`src/rtl/recirc_merge.sv`:
```
// recirc_merge: per-lane merge of recirculated and buffered ingress words with IDL generation (optional RECIRC_CNT_EN counters)
module recirc_merge #(
    parameter int FIFO_DEPTH  = 4,
    parameter int IDLE_CYCLES = 3
) (
    input  logic       clk,
    input  logic       reset_L,
    input  logic [7:0] in_data0,
    input  logic [7:0] in_data1,
    input  logic [7:0] in_data2,
    input  logic [7:0] in_data3,
    input  logic       in_valid0,
    input  logic       in_valid1,
    input  logic       in_valid2,
    input  logic       in_valid3,
    input  logic [7:0] rc_data0,
    input  logic [7:0] rc_data1,
    input  logic [7:0] rc_data2,
    input  logic [7:0] rc_data3,
    input  logic       rc_valid0,
    input  logic       rc_valid1,
    input  logic       rc_valid2,
    input  logic       rc_valid3,
    output logic [7:0] out_data0,
    output logic [7:0] out_data1,
    output logic [7:0] out_data2,
    output logic [7:0] out_data3,
    output logic       out_valid0,
    output logic       out_valid1,
    output logic       out_valid2,
    output logic       out_valid3,
    output logic       IDL,
    output logic [3:0] ovf,
    output logic [7:0] rc_count0,
    output logic [7:0] rc_count1,
    output logic [7:0] rc_count2,
    output logic [7:0] rc_count3
);
    localparam int AW = $clog2(FIFO_DEPTH);
    localparam int CW = AW + 1;
    localparam logic [CW-1:0] FULL = CW'(FIFO_DEPTH);
    localparam logic [3:0] IC = 4'(IDLE_CYCLES);

    logic [7:0] w_in_d [4];
    logic [7:0] w_rc_d [4];
    logic [7:0] w_od [4];
    logic [7:0] w_rc_cnt [4];
    logic [3:0] w_in_v, w_rc_v, w_empty, w_ov, w_ovf;
    logic       w_quiet;
    logic [3:0] r_idle;
    logic       r_idl;

    assign w_in_d = '{in_data0, in_data1, in_data2, in_data3};
    assign w_rc_d = '{rc_data0, rc_data1, rc_data2, rc_data3};
    assign w_in_v = {in_valid3, in_valid2, in_valid1, in_valid0};
    assign w_rc_v = {rc_valid3, rc_valid2, rc_valid1, rc_valid0};

    for (genvar n = 0; n < 4; n++) begin : g_lane
        logic [7:0]    r_mem [FIFO_DEPTH];
        logic [AW-1:0] r_wp, r_rp;
        logic [CW-1:0] r_cnt;
        logic [7:0]    r_od;
        logic          r_ov, r_ovf;
        logic          w_full, w_pop, w_push;

        assign w_empty[n] = r_cnt == '0;
        assign w_full     = r_cnt == FULL;
        assign w_pop      = !w_rc_v[n] && !w_empty[n];
        // Buffer unless bypassing; a full FIFO only accepts when it pops this cycle
        assign w_push     = w_in_v[n] && (w_rc_v[n] || !w_empty[n]) && (!w_full || w_pop);

        // FIFO storage; contents are don't-care once pointers are cleared
        always_ff @(posedge clk) begin
            if (w_push) r_mem[r_wp] <= w_in_d[n];
        end

        // Pointers, occupancy, merged output and sticky overflow
        always_ff @(posedge clk or negedge reset_L) begin
            if (!reset_L) begin
                r_wp  <= '0;
                r_rp  <= '0;
                r_cnt <= '0;
                r_od  <= '0;
                r_ov  <= 1'b0;
                r_ovf <= 1'b0;
            end else begin
                if (w_push) r_wp <= r_wp + AW'(1);
                if (w_pop) r_rp <= r_rp + AW'(1);
                r_cnt <= r_cnt + CW'(w_push) - CW'(w_pop);
                r_ov  <= w_rc_v[n] || !w_empty[n] || w_in_v[n];
                if (w_rc_v[n]) r_od <= w_rc_d[n];
                else if (!w_empty[n]) r_od <= r_mem[r_rp];
                else if (w_in_v[n]) r_od <= w_in_d[n];
                if (w_in_v[n] && w_rc_v[n] && w_full) r_ovf <= 1'b1;
            end
        end

        assign w_od[n]  = r_od;
        assign w_ov[n]  = r_ov;
        assign w_ovf[n] = r_ovf;

`ifdef RECIRC_CNT_EN
        logic [7:0] r_rc_cnt;
        // Saturating count of recirculated words on this lane
        always_ff @(posedge clk or negedge reset_L) begin
            if (!reset_L) r_rc_cnt <= '0;
            else if (w_rc_v[n] && r_rc_cnt != 8'hFF) r_rc_cnt <= r_rc_cnt + 8'd1;
        end
        assign w_rc_cnt[n] = r_rc_cnt;
`else
        assign w_rc_cnt[n] = 8'd0;
`endif
    end

    assign w_quiet = w_in_v == 4'd0 && &w_empty;

    // Quiet-cycle run length and IDL; recirculated traffic does not count as activity
    always_ff @(posedge clk or negedge reset_L) begin
        if (!reset_L) begin
            r_idle <= '0;
            r_idl  <= 1'b0;
        end else begin
            r_idle <= !w_quiet ? 4'd0 : (r_idle < IC ? r_idle + 4'd1 : r_idle);
            r_idl  <= w_quiet && r_idle >= IC - 4'd1;
        end
    end

    assign out_data0  = w_od[0];
    assign out_data1  = w_od[1];
    assign out_data2  = w_od[2];
    assign out_data3  = w_od[3];
    assign out_valid0 = w_ov[0];
    assign out_valid1 = w_ov[1];
    assign out_valid2 = w_ov[2];
    assign out_valid3 = w_ov[3];
    assign ovf        = w_ovf;
    assign IDL        = r_idl;
    assign rc_count0  = w_rc_cnt[0];
    assign rc_count1  = w_rc_cnt[1];
    assign rc_count2  = w_rc_cnt[2];
    assign rc_count3  = w_rc_cnt[3];
endmodule

```
`config.mk`:
```
export PLATFORM = ihp-sg13g2
export DESIGN_NAME = recirc_merge
export DESIGN_NICKNAME = d
export VERILOG_FILES = /design/src/rtl/recirc_merge.sv
export SDC_FILE = /design/constraint.sdc
export NUM_CORES = 1
export LEC_CHECK = 0
export ABC_AREA = 1
export BUFFER_PORTS_ARGS = -buffer_cell sg13g2_buf_2
export CAP_MARGIN = 20
export CORE_MARGIN = 24
export CORE_UTILIZATION = 30
export CTS_BUF_LIST = sg13g2_buf_8
export DETAILED_ROUTE_END_ITERATION = 7
export GPL_ROUTABILITY_DRIVEN = 0
export PLACE_DENSITY = 0.52
export SLEW_MARGIN = 20
export SYNTH_ARGS = -nofsm -noshare
export SYNTH_HDL_FRONTEND = slang
export SYNTH_SLANG_ARGS = --single-unit
```
`constraint.sdc`:
```
create_clock -name clk -period 1.9 [get_ports clk]
set_input_delay 0.19 -clock clk [delete_from_list [all_inputs] [get_ports clk]]
set_output_delay 0.19 -clock clk [all_outputs]
set_load 0.03 [all_outputs]
```
==> results of run 1 <==
-- layer usage --
layer,vias to the layer above,track usage,part of all wire
Metal3,60,0.0903,0.45
Metal5,-,0,0
Metal4,0,0.000202,0.0067
Metal1,4268,-,-
Metal2,3428,0.129,0.54
-- cell families (layout without fill, tap and decap cells) --
| family | Yosys count | in the layout |
|---|---|---|
| AO/OA/AOI/OAI | 341 | 341 |
| AND/OR/NAND/NOR | 291 | 291 |
| buffers and inverters | 272 | 412 |
| flip-flops | 201 | 201 |
| XOR/XNOR | 26 | 26 |
| other | 2 | 160 |
-- power by group --
| part | internal, mW | total, mW | switching (mW) |
|---|---|---|---|
| sequential | 8.32 | 9.00 | 0.676 |
| clock | 1.29 | 2.39 | 1.10 |
| combinational | 1.46 | 4.00 | 2.54 |
| total | 11.1 | 15.4 | 4.32 |
-- sequential cells by signal (all words and copies together) (netlist names) --
name and cells:
IDL 1, g_lane.r_cnt 12, g_lane.r_mem 128, g_lane.r_ovf 4
g_lane.r_rp 8, g_lane.r_wp 8, out_data0 8, out_data1 8
out_data2 8, out_data3 8, out_valid0 1, out_valid1 1
out_valid2 1, out_valid3 1, r_idle 4
-- worst max-delay path by stage --
stage	to	cells past startpoint	start	slack, ns
after CTS	g_lane[1].r_mem[2][5]$_DFFE_PP_	7	g_lane[1].r_cnt[0]$_DFF_PN0_	0.30
after global routing	g_lane[1].r_mem[2][5]$_DFFE_PP_	7	g_lane[1].r_cnt[0]$_DFF_PN0_	0.13
final	g_lane[1].r_mem[2][6]$_DFFE_PP_	7	g_lane[1].r_cnt[0]$_DFF_PN0_	0.33
after global placement	g_lane[1].r_mem[2][0]$_DFFE_PP_	8	g_lane[1].r_cnt[0]$_DFF_PN0_	0.39
after floorplan	g_lane[0].r_mem[3][2]$_DFFE_PP_	10	g_lane[0].r_cnt[1]$_DFF_PN0_	0.79
after detailed placement	g_lane[1].r_mem[2][5]$_DFFE_PP_	7	g_lane[1].r_cnt[0]$_DFF_PN0_	0.30
-- cell type report --
type / instances / area, um^2
clock inverters: 2 / 18.1
flip-flops and latches: 201 / 9850
clock buffers: 33 / 778
multi-input cells: 658 / 5980
repair buffers: 202 / 1680
tie cells: 160 / 1160
inverters: 175 / 956
fillers: 3814 / 37500
-- layout by cell type, fill, tap and decap left out, types with 7 or more instances in the layout --
master    Yosys  layout
dfrbpq_1    201     201
o21ai_1     190     190
inv_1       173     173
nand2_1     173     173
tiehi         1     128
buf_2        10     117
buf_1        65      85
a21oi_1      84      84
a22oi_1      64      64
nand3_1      47      47
buf_8        11      33
tielo         1      32
nor2_1       19      19
xnor2_1      19      19
nor2_2       13      13
nand2_2      12      12
nand2b_1      8       8
xor2_1        7       7
-- synthesized netlist by cell type, drive strengths merged --
master,count
nand2b,9
nor2,32
nor2b,5
xor2,7
nand3,47
xnor2,19
tielo,1
nand4,3
nor3,6
a21oi,84
a22oi,64
a21o,3
inv,175
nand3b,4
tiehi,1
buf,97
o21ai,190
dfrbpq,201
nand2,185
-- per-stage QoR --
| stage | power [mW] | setup WS [ns] | cells | utilization |
|---|---|---|---|---|
| finish | 15.4 | 0.325 | 1431 | 0.352 |
| detailed placement | 13.1 | 0.298 | 1396 | 0.339 |
| global route | 16.3 | 0.131 | 1431 | 0.352 |
| floorplan | 12.0 | 0.794 | 1291 | - |
| CTS | 15.5 | 0.295 | 1431 | 0.352 |
| global placement | 13.0 | 0.386 | 1396 | 0.339 |
-- worst reg2reg max path: cells and delay by family, from the launching register on --
kind,cells,stage delay (ns)
AOI/OAI and AO/OA,2,0.37
buffers and inverters,1,0.20
DFF,1,0.23
and+or+nand+nor,4,0.64
==> results.tsv, run 1 <==
stage	metric	value	unit
critical_path	cp-end-kind	flip-flop	
timing	clock_skew	0.00876	ns
detailed_routing	final_antenna_net_count	0	
timing	maxSlewViolCount	0	
timing	max_freq	0.635	GHz
floorplan	start_util	0.307	
clock_tree	cts_resized	0	
global_routing	grt_usage	0.0539	
detailed_routing	wl_metal3	16100	um
floorplan	die-area	84900	um^2
clock_tree	postCtsHoldBufs	0	
hold_path	holdPathStages	3	
synth	yosysTopAreaCellShare	0.554	
global_routing	grt_first_pass_wirelength	54200	um
timing	rsz0062_at_grt	false	
clock_tree	clk_latency	0.28	ns
timing	tightest_slew	0.463	ns
timing	hold_viol	0	
layout	antenna_cells	0	
timing	whs	0.0881	ns
placement	io_buffer_count	114	
layout	synthToLayoutAreaGrowth	14.8	%
synth	synth_xor_area_frac	0.0212	
power_and_ir_drop	powerDensity	754	nW/um^2
detailed_routing	drtPass1Iterations	4	
synth	synth-simple-area-share	0.134	
synth	synth-seq-cells	201	
detailed_routing	wl_per_cell	24.8	um
clock_tree	htree_levels	2	
timing	drv_fanout	0	
critical_path	crit_required	2.05	ns
detailed_routing	vias	7756	
floorplan	die_y	291	um
synth	synth_comb_area_leader	compound AO/OA/AOI/OAI gates	
status	run_status	complete, no violations	
detailed_routing	post-route-drc-count	0	
detailed_routing	routed-wl-metal4	238	um
critical_path	crit_family	simple AND/OR/NAND/NOR gates	
hold_path	hold_path_class	in2reg	
timing	setup_tns	0	ns
synth	synth_compound_area_frac	0.181	
synth	synth_cells	1133	
placement	hpwl	27900	um
critical_path	cpMostUsedCell	o21ai_1	
clock_tree	cts_buffer_depth	3	
critical_path	r2r_cells	7	
timing	maxSlewHeadroom	0.815	
global_routing	antenna_found_initial	0	
critical_path	path_cells	nor2_2, nand2_1, nand2b_1, o21ai_1, nand3_1, buf_1, o21ai_1	
hold_path	hold_end	g_lane[0].r_mem[1][6]$_DFFE_PP_	
floorplan	n_tap_cell	0	
critical_path	rr_endpoint	g_lane[1].r_mem[2][6]$_DFFE_PP_	
synth	synth_area_leader_cell	dfrbpq_1	
timing	finalCritPeriodShare	0.829	
detailed_routing	totalWireLength	35500	um
synth	synth_area_per_cell	15.7	um^2
critical_path	crit_slowest_cell	nand3_1	
synth	synth_cell_type_count	28	
hold_path	min_from	in_data0[6]	
clock_tree	cts-root-buf	buf_8	
floorplan	placementRows	63	
clock_tree	numCtsBuffers	31	
critical_path	crit_type	reg2reg	
clock_tree	postCtsSetupBuffers	0	
global_routing	grt_overflow	0	
critical_path	crit_path_max_fanout	7	
detailed_routing	routed_via_density	5.42	
power_and_ir_drop	ir_drop	26.5	mV
run	cap_violations	0	
global_routing	grt_start_max_net_pins	9	
floorplan	core-area	58000	um^2
synth	synth.area.top_cells	dfrbpq_1, o21ai_1, nand2_1, inv_1, a21oi_1	
synth	ys_seq_area_frac	0.554	
critical_path	critPathLaunchType	flip-flop	
synth	muxShareOfSynthArea	0	
timing	finalCriticalPeriod	1.57	ns
critical_path	r2r_start	g_lane[1].r_cnt[0]$_DFF_PN0_	
critical_path	crit_buf_inv	1	
timing	finalSetupViolCount	0	
detailed_routing	drt-metal2-wl	19200	um
layout	fin_area	20400	um^2
clock_tree	clkSinkCount	201	
floorplan	die_width	291	um
layout	drive_above_1_share	0.128	
power_and_ir_drop	leakage	2420	nW
critical_path	r2r_setup_slack	0.33	ns
detailed_routing	drt_iter0_drc	291	
placement	placed_cell_area	19600	um^2
clock_tree	cts.clk_slew.worst_paths	0.03	ns
clock_tree	cts_tree	built	
critical_path	arrival	1.72	ns
floorplan	ios	147	
synth	synthesis.area	17800	um^2
layout	fin_nets	1503	
global_routing	grt_pass1_vias	7995	
critical_path	cp_slowest_stage_delay	0.35	ns
synth	yosys_warnings	1	
Power figures use the tool's default switching activity.
==> inputs of run 2 (changes only) <==
Settings changed: PLACE_DENSITY 0.52 to 0.53.
Clock period 1.9 ns to 1.4 ns, I/O delays scaled along.
==> results.tsv, run 2 (synthesis results as in run 1) <==
stage	metric	value	unit
floorplan	placementRows	63	
layout	fin_area	20600	um^2
global_routing	grt_start_max_net_pins	9	
floorplan	n_tap_cell	0	
timing	whs	0.0373	ns
clock_tree	clk_latency	0.27	ns
critical_path	r2r_cells	8	
placement	post-place-cells	1404	
clock_tree	clkSinkCount	201	
floorplan	die_width	291	um
critical_path	cp_slowest_stage_delay	0.23	ns
critical_path	r2r_setup_slack	0.16	ns
global_routing	grt_overflow	0	
floorplan	core-area	58000	um^2
timing	maxSlewViolCount	0	
critical_path	crit_path_max_fanout	8	
critical_path	arrival	1.38	ns
hold_path	min_from	in_data3[1]	
detailed_routing	drt_iter0_drc	283	
floorplan	ios	147	
timing	finalCritPeriodShare	0.889	
critical_path	rr_endpoint	g_lane[1].r_mem[0][4]$_DFFE_PP_	
layout	reg_top3	g_lane.r_mem: 128 flops, g_lane.r_cnt: 12 flops	
critical_path	critPathLaunchType	flip-flop	
layout	final-instance-count-excl-fill	1444	
timing	finalCriticalPeriod	1.24	ns
critical_path	cpMostUsedCell	o21ai_1	
floorplan	die-area	84900	um^2
detailed_routing	routed-wl-metal4	336	um
layout	drive_above_1_share	0.138	
detailed_routing	top_layer_used	Metal4	
clock_tree	cts.clk_slew.worst_paths	0.03	ns
hold_path	hold_end	g_lane[3].r_mem[0][1]$_DFFE_PP_	
global_routing	grt_usage	0.0534	
detailed_routing	final_antenna_net_count	0	
layout	synthToLayoutAreaGrowth	15.9	%
timing	setup_tns	0	ns
placement	io_buffer_count	114	
critical_path	crit_type	reg2reg	
detailed_routing	wl_per_cell	24.3	um
clock_tree	htree_levels	2	
layout	antenna_cells	0	
status	run_status	complete, no violations	
run	cap_violations	0	
critical_path	path_cells	nor2_2, nand2_1, nand2b_1, o21ai_1, buf_2, nand3_1, buf_1, o21ai_1	
timing	clock_skew	0.00786	ns
detailed_routing	drt-metal2-wl	18800	um
clock_tree	postCtsHoldBufs	0	
global_routing	antenna_found_initial	0	
critical_path	crit_slowest_cell	dfrbpq_1	
timing	finalSetupViolCount	0	
detailed_routing	drtPass1Iterations	4	
timing	rsz0062_at_grt	false	
floorplan	start_util	0.307	
power_and_ir_drop	ir_drop	14.3	mV
timing	tightest_slew	0.410	ns
hold_path	holdPathStages	3	
detailed_routing	vias	7813	
clock_tree	cts_tree	built	
power_and_ir_drop	leakage	2410	nW
clock_tree	cts-root-buf	buf_8	
critical_path	crit_buf_inv	2	
layout	mostFrequentLayoutCell	dfrbpq_1	
detailed_routing	post-route-drc-count	0	
power_and_ir_drop	powerDensity	1020	nW/um^2
timing	drv_fanout	0	
global_routing	grt_first_pass_wirelength	54000	um
clock_tree	numCtsBuffers	31	
layout	largest_register_ffs	128	
critical_path	crit_family	simple AND/OR/NAND/NOR gates	
placement	hpwl	27400	um
critical_path	crit_required	1.53	ns
detailed_routing	totalWireLength	35100	um
floorplan	die_y	291	um
timing	hold_viol	0	
clock_tree	cts_buffer_depth	3	
timing	maxSlewHeadroom	0.836	
layout	layout_common_cells	dfrbpq_1, o21ai_1, inv_1	
timing	max_freq	0.803	GHz
layout	regMostFlops	g_lane.r_mem	
layout	fin_nets	1516	
hold_path	hold_path_class	in2reg	
global_routing	grt_pass1_vias	8259	
layout	fillers	3810	
critical_path	cp-end-kind	flip-flop	
detailed_routing	routed_via_density	5.41	
critical_path	r2r_start	g_lane[1].r_cnt[0]$_DFF_PN0_	
placement	placed_cell_area	19700	um^2
detailed_routing	wl_metal3	15900	um
run 2: changes by cell type in the layout (fill, tap and decap cells not counted), sizes merged:
cell,previous run,this run
buf,235,248
run 2: final cells by class:
class | count | area [um^2] | area share
inverters | 175 | 956 | 0.0464
repair buffers | 215 | 1850 | 0.0900
flip-flops and latches | 201 | 9850 | 0.478
multi-input cells | 658 | 5980 | 0.290
clock inverters | 2 | 23.6 | 0.00115
tie cells | 160 | 1160 | 0.0564
clock buffers | 33 | 778 | 0.0378
run 2: repair_timing:
| item | CTS | global route |
|---|---|---|
| endpoints found under the hold margin | 0 | 0 |
| setup buffers | 0 | 5 |
| setup endpoints to repair | 0 | 34 |
| gates resized for setup | 0 | 2 |
run 2: power breakdown:
group / switching [mW] / internal (mW)
Clock: 1.49 / 1.75
Sequential: 0.901 / 11.3
Combinational: 3.47 / 2.06
Total: 5.86 / 15.1
run 2: tightest hold or removal path, stage by stage:
cell,delay (ns)
buf_2,0.06
nand2_1,0.04
o21ai_1,0.04
run 2: worst max-delay path by stage:
| stage | from | cells past startpoint | endpoint | slack (ns) |
|---|---|---|---|---|
| 3_3_place_gp | g_lane[2].r_cnt[1]$_DFF_PN0_ | 7 | g_lane[2].r_mem[2][1]$_DFFE_PP_ | 0.12 |
| 6_report | g_lane[1].r_cnt[0]$_DFF_PN0_ | 8 | g_lane[1].r_mem[0][4]$_DFFE_PP_ | 0.16 |
| 2_1_floorplan | g_lane[0].r_cnt[1]$_DFF_PN0_ | 10 | g_lane[0].r_mem[3][2]$_DFFE_PP_ | 0.29 |
| 5_1_grt | g_lane[0].r_cnt[1]$_DFF_PN0_ | 9 | g_lane[0].r_mem[1][1]$_DFFE_PP_ | 0.006 |
| 4_1_cts | g_lane[2].r_cnt[1]$_DFF_PN0_ | 7 | g_lane[2].r_mem[2][7]$_DFFE_PP_ | 0.04 |
| 3_5_place_dp | g_lane[2].r_cnt[1]$_DFF_PN0_ | 7 | g_lane[2].r_mem[2][7]$_DFFE_PP_ | 0.06 |
run 2: stage by stage:
| step | worst slack, ns | util | total power [mW] |
|---|---|---|---|
| floorplan | 0.294 | - | 16.2 |
| global placement | 0.116 | 0.341 | 17.7 |
| detailed placement | 0.0591 | 0.341 | 17.8 |
| CTS | 0.0449 | 0.354 | 21.1 |
| global route | 0.00575 | 0.355 | 22.3 |
| finish | 0.155 | 0.355 | 21.0 |
run 2: layer usage:
metal	up-vias	global-route usage
Metal5	-	0
Metal4	0	0
Metal3	45	0.0905
Metal2	3476	0.127
Metal1	4292	-
==> inputs of run 3 (changes only) <==
Settings changed: CORE_MARGIN 24 to 20, CORE_UTILIZATION 30 to 45, PLACE_DENSITY 0.53 to 0.69.
==> results.tsv, run 3 (synthesis results as in run 1) <==
stage	metric	value	unit
status	run_status	complete, no violations	
floorplan	die_y	239	um
layout	layout_common_cells	dfrbpq_1, o21ai_1, inv_1	
layout	reg_top3	g_lane.r_mem: 128 flops, g_lane.r_cnt: 12 flops	
layout	synthToLayoutAreaGrowth	15.8	%
critical_path	cp-end-kind	flip-flop	
placement	io_buffer_count	114	
detailed_routing	final_antenna_net_count	0	
layout	mostFrequentLayoutCell	dfrbpq_1	
global_routing	grt_first_pass_wirelength	52400	um
timing	drv_fanout	0	
global_routing	antenna_found_initial	0	
floorplan	start_util	0.465	
detailed_routing	totalWireLength	33700	um
detailed_routing	routed_via_density	5.48	
global_routing	grt_start_max_net_pins	9	
layout	largest_register_ffs	128	
timing	max_freq	0.791	GHz
timing	fin_ws	0.135	ns
clock_tree	htree_levels	2	
timing	finalCritPeriodShare	0.903	
clock_tree	cts_resized	0	
critical_path	worstSetupStartpoint	g_lane[3].r_cnt[1]$_DFF_PN0_	
global_routing	grt_pass1_vias	8020	
timing	maxSlewHeadroom	0.823	
critical_path	arrival	1.40	ns
timing	maxSlewViolCount	0	
clock_tree	cts-root-buf	buf_8	
clock_tree	cts.clk_slew.worst_paths	0.03	ns
power_and_ir_drop	ir_drop	20.8	mV
critical_path	crit_path_max_fanout	8	
detailed_routing	post-route-drc-count	0	
placement	place_ws	0.0473	ns
floorplan	die-area	57000	um^2
power_and_ir_drop	powerDensity	1020	nW/um^2
critical_path	crit_required	1.53	ns
critical_path	crit_type	reg2reg	
floorplan	die_width	239	um
hold_path	min_from	in_data0[0]	
run	cap_violations	0	
timing	finalCriticalPeriod	1.26	ns
timing	setup_tns	0	ns
power_and_ir_drop	power	21.0	mW
layout	regMostFlops	g_lane.r_mem	
power_and_ir_drop	leakage	1190	nW
detailed_routing	wl_per_cell	23.3	um
placement	hpwl	26600	um
floorplan	ios	147	
timing	tightest_slew	0.445	ns
floorplan	n_tap_cell	0	
floorplan	core-area	38200	um^2
hold_path	hold_path_class	in2reg	
timing	finalSetupViolCount	0	
timing	rsz0062_at_grt	false	
detailed_routing	drt_iter0_drc	389	
critical_path	r2r_start	g_lane[3].r_cnt[1]$_DFF_PN0_	
critical_path	critPathLaunchType	flip-flop	
layout	antenna_cells	0	
clock_tree	numCtsBuffers	31	
detailed_routing	vias	7928	
clock_tree	clkSinkCount	201	
timing	hold_viol	0	
clock_tree	cts_tree	built	
timing	clock_skew	0.0121	ns
global_routing	grt_overflow	0	
critical_path	r2r_setup_slack	0.14	ns
layout	fin_nets	1519	
layout	drive_above_1_share	0.129	
global_routing	grt_usage	0.0765	
floorplan	placementRows	51	
detailed_routing	drtPass1Iterations	4	
clock_tree	cts_buffer_depth	3	
clock_tree	clk_latency	0.27	ns
## run 3: cell types whose count changed in the layout (fill, tap and decap cells not counted), sizes merged
cell  change
buf       +3
## run 3: through the flow
step	hold WS, ns	util	cells	cell area (um^2)
5_1_grt	0.0147	0.539	1447	20600
3_5_place_dp	0.271	0.517	1409	19800
2_1_floorplan	0.233	-	1291	18900
4_1_cts	0.0208	0.538	1444	20600
6_report	0.0378	0.539	1447	20600
3_3_place_gp	0.263	0.517	1409	19800
## run 3: worst max-delay path, stage by stage (launching register included)
cell      delay, ns
dfrbpq_1       0.23
nor2_2         0.07
nand2_1        0.05
nor2_1         0.05
nor2_1         0.07
nand2_2        0.12
nor3_2         0.28
buf_8          0.16
nand2_1        0.05
o21ai_1        0.05
## run 3: final timing paths
check	endpoint	cells after the start
max in group asynchronous	out_data2[7]$_DFFE_PN0P_	3
worst min register to register	r_idle[2]$_DFFE_PN0P_	2
worst max-delay path	g_lane[3].r_mem[0][5]$_DFFE_PP_	9
worst max register to register	g_lane[3].r_mem[0][5]$_DFFE_PP_	9
worst min-delay path	g_lane[0].r_mem[3][0]$_DFFE_PP_	3
min in group asynchronous	out_data1[4]$_DFFE_PN0P_	1
## run 3: routing by layer
metal	vias up	global-route usage	wire (um)
Metal4	0	0	585
Metal3	115	0.123	14700
Metal2	3519	0.190	18400
Metal5	-	0	0
Metal1	4294	-	-
## run 3: power by group
part,switching (mW),internal (mW),total [mW]
Combinational,3.51,2.04,5.55
Clock,1.42,1.75,3.17
Sequential,0.943,11.3,12.2
Total,5.87,15.1,21.0
## run 3: area by class of cell
class                   instances  area, um^2
fillers                      2180       17600
clock inverters                 2        23.6
inverters                     175         956
flip-flops and latches        201        9850
clock buffers                  33         778
repair buffers                218        1840
multi-input cells             658        5980
tie cells                     160        1160
## run 3: repair_timing
item / 4_1_cts / 5_1_grt
setup endpoints to repair: 0 / 59
hold buffers: 0 / 0
setup buffers: 0 / 3
